**src/rtl/jstk_spi_responder.sv**
```systemverilog
// SPI mode-0 slave emulating a Pmod JSTK2 joystick.
// Oversamples SCLK/SS/MOSI in the clk domain; decodes the RGB LED command.
module jstk_spi_responder #(
  parameter int         SYNC_STAGES = 2,
  parameter int         NUM_BYTES   = 5,
  parameter logic [7:0] CMD_LED     = 8'h84
) (
  input  logic       clk,
  input  logic       rst,
  input  logic       SCLK,
  input  logic       SS,
  input  logic       MOSI,
  output logic       MISO,
  input  logic [9:0] x_in,
  input  logic [9:0] y_in,
  input  logic [1:0] btn_in,
  output logic [7:0] rx_byte,
  output logic       rx_valid,
  output logic [2:0] rx_index,
  output logic [7:0] led_r,
  output logic [7:0] led_g,
  output logic [7:0] led_b,
  output logic       frame_done
);

  typedef enum logic [1:0] {IDLE, LOAD, SHIFT, COMMIT} state_t;

  state_t state, state_nx;

  logic [SYNC_STAGES-1:0] sclk_sy, ss_sy, mosi_sy;
  logic sclk_d, ss_d;
  logic sclk_s, ss_s, mosi_s;
  logic sclk_rise, sclk_fall, ss_rise, ss_fall;

  logic [9:0]      x_q, y_q;
  logic [1:0]      btn_q;
  logic [6:0]      tx, rx_sr;
  logic            miso_q;
  logic [2:0]      rx_bits, tx_bits, byte_cnt, tx_idx, tx_nx;
  logic [3:0][7:0] cmd;
  logic [7:0]      resp_nx, rx_full;

  assign sclk_s = sclk_sy[SYNC_STAGES-1];
  assign ss_s   = ss_sy[SYNC_STAGES-1];
  assign mosi_s = mosi_sy[SYNC_STAGES-1];

  assign sclk_rise = sclk_s & ~sclk_d;
  assign sclk_fall = ~sclk_s & sclk_d;
  assign ss_rise   = ss_s & ~ss_d;
  assign ss_fall   = ~ss_s & ss_d;

  assign MISO    = miso_q;
  assign rx_full = {rx_sr, mosi_s};
  assign tx_nx   = (tx_idx == 3'd7) ? 3'd7 : tx_idx + 3'd1;

  function automatic logic [7:0] resp(
    input logic [2:0] i,
    input logic [9:0] x,
    input logic [9:0] y,
    input logic [1:0] b
  );
    logic [7:0] r;
    r = 8'h00;
    case (i)
      3'd0:    r = x[7:0];
      3'd1:    r = {6'b0, x[9:8]};
      3'd2:    r = y[7:0];
      3'd3:    r = {6'b0, y[9:8]};
      3'd4:    r = {6'b0, b};
      default: r = 8'h00;
    endcase
    if (int'(i) >= NUM_BYTES) r = 8'h00;
    return r;
  endfunction

  assign resp_nx = resp(tx_nx, x_q, y_q, btn_q);

  // SS sync resets low so a frame needs a genuine falling edge after reset
  always_ff @(posedge clk or negedge rst) begin
    if (!rst) begin
      sclk_sy <= '0;
      ss_sy   <= '0;
      mosi_sy <= '0;
      sclk_d  <= 1'b0;
      ss_d    <= 1'b0;
    end else begin
      sclk_sy <= {sclk_sy[SYNC_STAGES-2:0], SCLK};
      ss_sy   <= {ss_sy[SYNC_STAGES-2:0], SS};
      mosi_sy <= {mosi_sy[SYNC_STAGES-2:0], MOSI};
      sclk_d  <= sclk_s;
      ss_d    <= ss_s;
    end
  end

  always_ff @(posedge clk or negedge rst) begin
    if (!rst) state <= IDLE;
    else      state <= state_nx;
  end

  always_comb begin
    state_nx   = state;
    frame_done = 1'b0;
    unique case (state)
      IDLE:    if (ss_fall) state_nx = LOAD;
      LOAD:    state_nx = ss_rise ? COMMIT : SHIFT;
      SHIFT:   if (ss_rise) state_nx = COMMIT;
      COMMIT: begin
        frame_done = 1'b1;
        state_nx   = IDLE;
      end
      default: state_nx = IDLE;
    endcase
  end

  always_ff @(posedge clk or negedge rst) begin
    if (!rst) begin
      x_q      <= '0;
      y_q      <= '0;
      btn_q    <= '0;
      tx       <= '0;
      rx_sr    <= '0;
      miso_q   <= 1'b0;
      rx_bits  <= '0;
      tx_bits  <= '0;
      byte_cnt <= '0;
      tx_idx   <= '0;
      cmd      <= '0;
      rx_byte  <= '0;
      rx_valid <= 1'b0;
      rx_index <= '0;
      led_r    <= '0;
      led_g    <= '0;
      led_b    <= '0;
    end else begin
      rx_valid <= 1'b0;
      unique case (state)
        IDLE: miso_q <= 1'b0;
        LOAD: begin
          x_q      <= x_in;
          y_q      <= y_in;
          btn_q    <= btn_in;
          tx       <= x_in[6:0];
          miso_q   <= ss_rise ? 1'b0 : x_in[7];
          rx_bits  <= '0;
          tx_bits  <= '0;
          byte_cnt <= '0;
          tx_idx   <= '0;
        end
        SHIFT: begin
          if (ss_rise) begin
            miso_q <= 1'b0;
          end else if (sclk_rise) begin
            rx_sr   <= rx_full[6:0];
            rx_bits <= rx_bits + 3'd1;
            if (rx_bits == 3'd7) begin
              rx_byte  <= rx_full;
              rx_valid <= 1'b1;
              rx_index <= byte_cnt;
              if (!byte_cnt[2]) cmd[byte_cnt[1:0]] <= rx_full;
              if (byte_cnt != 3'd7) byte_cnt <= byte_cnt + 3'd1;
            end
          end else if (sclk_fall) begin
            tx_bits <= tx_bits + 3'd1;
            if (tx_bits == 3'd7) begin
              tx     <= resp_nx[6:0];
              miso_q <= resp_nx[7];
              tx_idx <= tx_nx;
            end else begin
              tx     <= {tx[5:0], 1'b0};
              miso_q <= tx[6];
            end
          end
        end
        COMMIT: begin
          miso_q <= 1'b0;
          if (byte_cnt >= 3'd4 && cmd[0] == CMD_LED) begin
            led_r <= cmd[1];
            led_g <= cmd[2];
            led_b <= cmd[3];
          end
        end
        default: miso_q <= 1'b0;
      endcase
    end
  end

endmodule

```
**config.mk**
```make
export PLATFORM = ihp-sg13g2
export DESIGN_NAME = jstk_spi_responder
export DESIGN_NICKNAME = d
export VERILOG_FILES = /design/src/rtl/jstk_spi_responder.sv
export SDC_FILE = /design/constraint.sdc
export NUM_CORES = 1
export LEC_CHECK = 0
export BUFFER_PORTS_ARGS = -buffer_cell sg13g2_buf_2
export CORE_MARGIN = 25
export CORE_UTILIZATION = 41
export CTS_BUF_LIST = sg13g2_buf_8
export CTS_CLUSTER_SIZE = 6
export DETAILED_ROUTE_END_ITERATION = 8
export GPL_TIMING_DRIVEN = 0
export PLACE_DENSITY = 0.63
export SYNTH_ARGS = -nofsm -noshare
export SYNTH_HDL_FRONTEND = slang
export SYNTH_SLANG_ARGS = --single-unit
```
**constraint.sdc**
```tcl
create_clock -name clk -period 4.1 [get_ports clk]
set_input_delay 0.205 -clock clk [delete_from_list [all_inputs] [get_ports clk]]
set_output_delay 0.205 -clock clk [all_outputs]
set_load 0.01 [all_outputs]
```
# Word-level counts from Yosys, hierarchy flattened
# Cells that the tools add are included.
classes:
  add_sub_neg: 4
  magnitude_cmp: 4
  n_eq_ne: 23
  muxes: 43
  n_bitwise: 10
  n_reduce_logical: 16
op_table:
  columns: ["operator", "n"]
  rows:
  - ["two-way mux 3 bit", 14]
  - ["case mux 8 bit (5 select lines)", 1]
  - ["bitwise mux 32 bit", 1]
  - ["two-way mux 7 bit", 4]
  - ["case mux 3 bit (2 select lines)", 4]
  - ["inequality test 2 bit, second input constant", 9]
  - ["demux 8 bit (select 2 bit)", 1]
  - ["two-way mux 8 bit", 2]
  - ["AND reduction 5 bit", 3]
  - ["case mux 7 bit (2 select lines)", 1]
  - ["adder 3 x 1 -> 3 bit, second input constant", 4]
  - ["equality test 3 bit, second input constant", 4]
  - ["two-way mux 1 bit", 11]
  - ["inequality test 3 bit, second input constant", 3]
  - ["equality test 8 bit, second input constant", 1]
  - ["case mux 2 bit (4 select lines)", 1]
  - ["AND reduction 4 bit", 2]
  - ["equality test 3 x 2 -> 1 bit, second input constant", 2]
  - ["greater-or-equal comparator 3 bit, second input constant", 2]
  - ["inverter 1 bit", 6]
  - ["AND reduction 2 bit", 3]
  - ["AND reduction 3 bit", 2]
  - ["bitwise AND 1 bit", 4]
  - ["equality test 2 bit, second input constant", 2]
  - ["other kinds (11)", 13]
word_totals:
  regBits: 127
  inputBits: 27
  out_inout_bits: 38

# Depth between registers and ports, before layout
logic_depth:
  ltp_word: 10
  mapped_depth: 8
  depth_no_buf: 6

# Worst setup path before layout
# OpenSTA, ideal clock, no wires.
synth_path:
  path_kind: "register -> register"
  startpoint: "register state[0]"
  endpoint: "register cmd[1] (netlist name)"
  setup_ns: 0.122
  t_arrival_ns: 1.172
  t_required_ns: 3.978
  path_slack_ns: 2.806
  stages_incl_launch_ff: 6
  n_path_buf: 0
  period_less_slack_ns: 1.294
  cell_sequence: "dfrbpq_1 nand2b_2 nor4_2 nand3_1 nor3_2 mux2_1"
synth_between:
  elab_chain_cells: 2
synth_rtl:
  columns: ["item", "line", "source"]
  rows:
  - ["start, declared", "28", "state_t state, state_nx;"]
  - ["start signal, assigned", "97", "else state <= state_nx;"]
  - ["equality test 2 bit", "136", "unique case (state)"]
  - ["AND reduction 5 bit (no source line)", null, null]
  - ["end signal, assigned by index", "159", "if (!byte_cnt[2]) cmd[byte_cnt[1:0]] <= rx_full;"]
  - ["end, declared", "40", "logic [3:0][7:0] cmd;"]
# No other way between the ends.
# A chain may end at the register's enable or synchronous reset.

# Worst setup path after layout
layout_path:
  startpoint: "register state[1]"
  endpoint: "register byte_cnt[0]"
layout_between:
  elab_chain_cells: 3
  elab_cells_between_ends: 9
layout_rtl:
  columns: ["item", "line", "source"]
  rows:
  - ["equality test 2 bit or equality test 2 x 1 -> 1 bit (tied branches)", "136", null]
  - ["inequality test 2 bit (no source line) or nonzero test 2 bit (tied branches)", null, null]
  - ["AND reduction 5 bit (no source line)", null, null]
  - ["end signal, assigned", "160", "if (byte_cnt != 3'd7) byte_cnt <= byte_cnt + 3'd1;"]
  - ["end, declared", "39", "logic [2:0] rx_bits, tx_bits, byte_cnt, tx_idx, tx_nx;"]
# Parallel ways exist; a longest one is shown, timed or not.

==> flow_summary.ini <==
[die]
num_tap_cells = 0
die_area_sq_um = 38700
initial_core_util_pct = 42.1
rows = 38
die_y_microns = 197
pin_count = 65
coreArea_sq_um = 21000
dieWidth_microns = 197

[timing]
drv_fanout = 1
finalSetupViolations = 0
worst_slew_margin_rel_pct = 79.7
period_minus_slack_ns = 1.73
worst_slack_ns = 2.37
tightest_slew_ns = 0.508
final.period_utilization_pct = 42.1
hold_viol = 0
final.setup.tns_ns = 0
fmax_ghz = 0.579
drv_slew = 0
rsz0062_at_grt = no
final.setup_skew_ns = 0.00608

[synth]
yosysWarningCount = 1
yosys.area.top_type_share_pct = 66.0
synth_compound_area_share_pct = 4.37
synthCells = 347
synthTopCellsByArea = dfrbpq_1 (66%), mux2_1 (18%), a21oi_1 (1.4%)
synth-seq-cells = 119
yosys.area.top_type = dfrbpq_1
synth.cell_area_sq_um = 8830
synth-simple-area-share_pct = 7.91
synthMuxAreaShare_pct = 19.3
postSynthAreaPerCell_sq_um = 25.5
synth_comb_area_leader = multiplexers
yosysUniqueCellTypes = 32
synth-xor-area-share_pct = 0.164
syn_nets = 374
dominantRegCellSynth = dfrbpq_1
ys_seq_area_share_pct = 66.0

[worst_setup_path]
crit_family = simple AND/OR/NAND/NOR gates
path_buf_inv = 4
worstPathRequired_ns = 4.27
worstPathArrival_ns = 1.90
start_kind = flip-flop
cpMostUsedCell = buf_1
criticalPathCategory = flip-flop to flip-flop
cp_slowest_stage_delay_ns = 0.27
cp_slowest_cell = nor4_2
worstPathCellList = buf_8 -> buf_1 -> nand2b_2 -> nor4_2 -> nand2_2 -> inv_2 -> buf_1 -> a21oi_1 -> mux2_1
worstPathMaxFanout = 8
critPathCaptureType = flip-flop

[layout]
nNetsFinal = 525
layout_common_cells = dfrbpq_1 (119), mux2_1 (90), buf_2 (67)
post-route-util_pct = 52.0
final_common_cell = dfrbpq_1
syn2layout_area_growth_pct = 23.5
antennaDiodeCount = 0
design_area_sq_um = 10900
drive_above_1_share_pct = 25.0

[power]
vdd_ir_drop_max_v = 0.00298
p_leak_nw = 708
powerDensity_nw_per_um2 = 320

[clock_tree]
clk_latency_ns = 0.29
clkTransAtPathRegs_ns = 0.02
numCtsBuffers = 49
tritoncts = built
htree_levels = 5
cts.sinks = 119
clockBufferDepth = 3
cts-root-buf = buf_8

[route]
wirelength_metal2_microns = 8620
routed-wl-metal3_microns = 6920
vias_per_cell = 6.17
drt-total-wl_microns = 15700
firstDrtPassIters = 4
wl_metal4_microns = 186
drc = 0
num_vias = 3118
wl_per_cell_microns = 31.1
dr.first_iter.drc_count = 164
antenna_left = 0

[placed_design]
gp_congestion = 0.499
dpl.hpwl_microns = 11200
place.port_buffers = 64
post-place-ws_ns = 2.36
placed_area_sq_um = 9650

[status]
violations = fanout limit
outcome = finished with violations

[grt]
grt.total_usage_pct = 5.56
grt_pass1_vias = 3452
antenna_found_initial = 0
overflow = 0
grt_pass1_wl_microns = 24500
grt_max_degree = 17

[run]
drv_cap = 0

[min_path]
worstHoldPathType = primary input to flip-flop
## per-stage QoR
step,hold slack [ns],std cells,total power [W]
final,0.0987,505,0.00349
after global routing,0.0807,505,0.00362
after CTS,0.0889,505,0.00351
after detailed placement,0.184,444,0.00222
after global placement,0.184,411,0.00219
after floorplan,0.184,347,0.00209
## state kept, by name, summed over array words and instances, names as in the netlist, 3 cells and up
signal and flops:
rx_sr 7, led_b 8, y_q 10, cmd 32, rx_bits 3, tx_idx 3
led_r 8, rx_byte 8, rx_index 3, led_g 8, tx_bits 3, tx 7
byte_cnt 3
## worst paths after layout
| kind | startpoint | end | slack, ns | depth (start not counted) |
|---|---|---|---|---|
| min | x_in[7] | MISO$_DFFE_PN0P_ | 0.1 | 3 |
| max reg2reg | state[1]$_DFFE_PN0P_ | byte_cnt[0]$_DFFE_PN0P_ | 2.37 | 9 |
| min reg2reg | ss_sy[0]$_DFF_PN0_ | ss_sy[1]$_DFF_PN0_ | 0.19 | 0 |
| max | state[1]$_DFFE_PN0P_ | byte_cnt[0]$_DFFE_PN0P_ | 2.37 | 9 |
| min in group asynchronous | rst | led_g[1]$_DFFE_PN0P_ | 0.41 | 3 |
| max in group asynchronous | rst | cmd[14]$_DFFE_PN0P_ | 3.14 | 5 |
## routing by layer
| metal | vias to the layer above | GRT usage (%) | share of wire (%) |
|---|---|---|---|
| Metal1 | 1660 | - | - |
| Metal2 | 1431 | 13.9 | 55 |
| Metal3 | 27 | 8.88 | 44 |
| Metal4 | 0 | 0 | 1.2 |
| Metal5 | - | 0 | 0 |
## what timing repair did
action | CTS | global route
hold endpoints to repair | 3 | 0
setup buffers | 0 | 0
hold buffers | 3 | 0
gates resized for setup | 0 | 0
## tightest hold or removal path, stage by stage
cell and delay (ns):
buf_2 0.06, nand3_1 0.03, o21ai_1 0.05
## where the power goes
| part | total, W | switching (W) | internal (W) |
|---|---|---|---|
| registers | 0.00189 | 0.0000931 | 0.00180 |
| clock network | 0.00128 | 0.000399 | 0.000878 |
| logic | 0.000321 | 0.000155 | 0.000166 |
## Yosys cell counts (3+ instances only)
cell and n:
nand2_1 10, nand4_1 5, buf_1 11, nand3_1 8, buf_2 3, a22oi_1 3, nor4_1 4, nor2_1 13
dfrbpq_1 119, a221oi_1 6, and3_1 6, nor2b_1 5, o21ai_1 14, inv_1 8, a21oi_1 14, mux2_1 90
nor3_1 3, nand2b_1 5, or2_1 3
## area by class of cell
| type | count | area, sq um |
|---|---|---|
| repair buffers | 100 | 869 |
| fillers | 1115 | 10100 |
| multi-input cells | 203 | 2810 |
| flip-flops and latches | 119 | 5830 |
| clock buffers | 49 | 1160 |
| inverters | 9 | 50.8 |
| clock inverters | 9 | 49.0 |
| plain buffers | 16 | 145 |
## cells by family (layout without fill, tap and decap cells)
group                     after synthesis  count (layout)
AOI/OAI and AO/OA                      38              38
xor gates and xnor gates                1               1
buffers and inverters                  25             183
DFF                                   119             119
muxes                                  92              92
and+or+nand+nor                        72              72
Power figures use the tool's default switching activity.
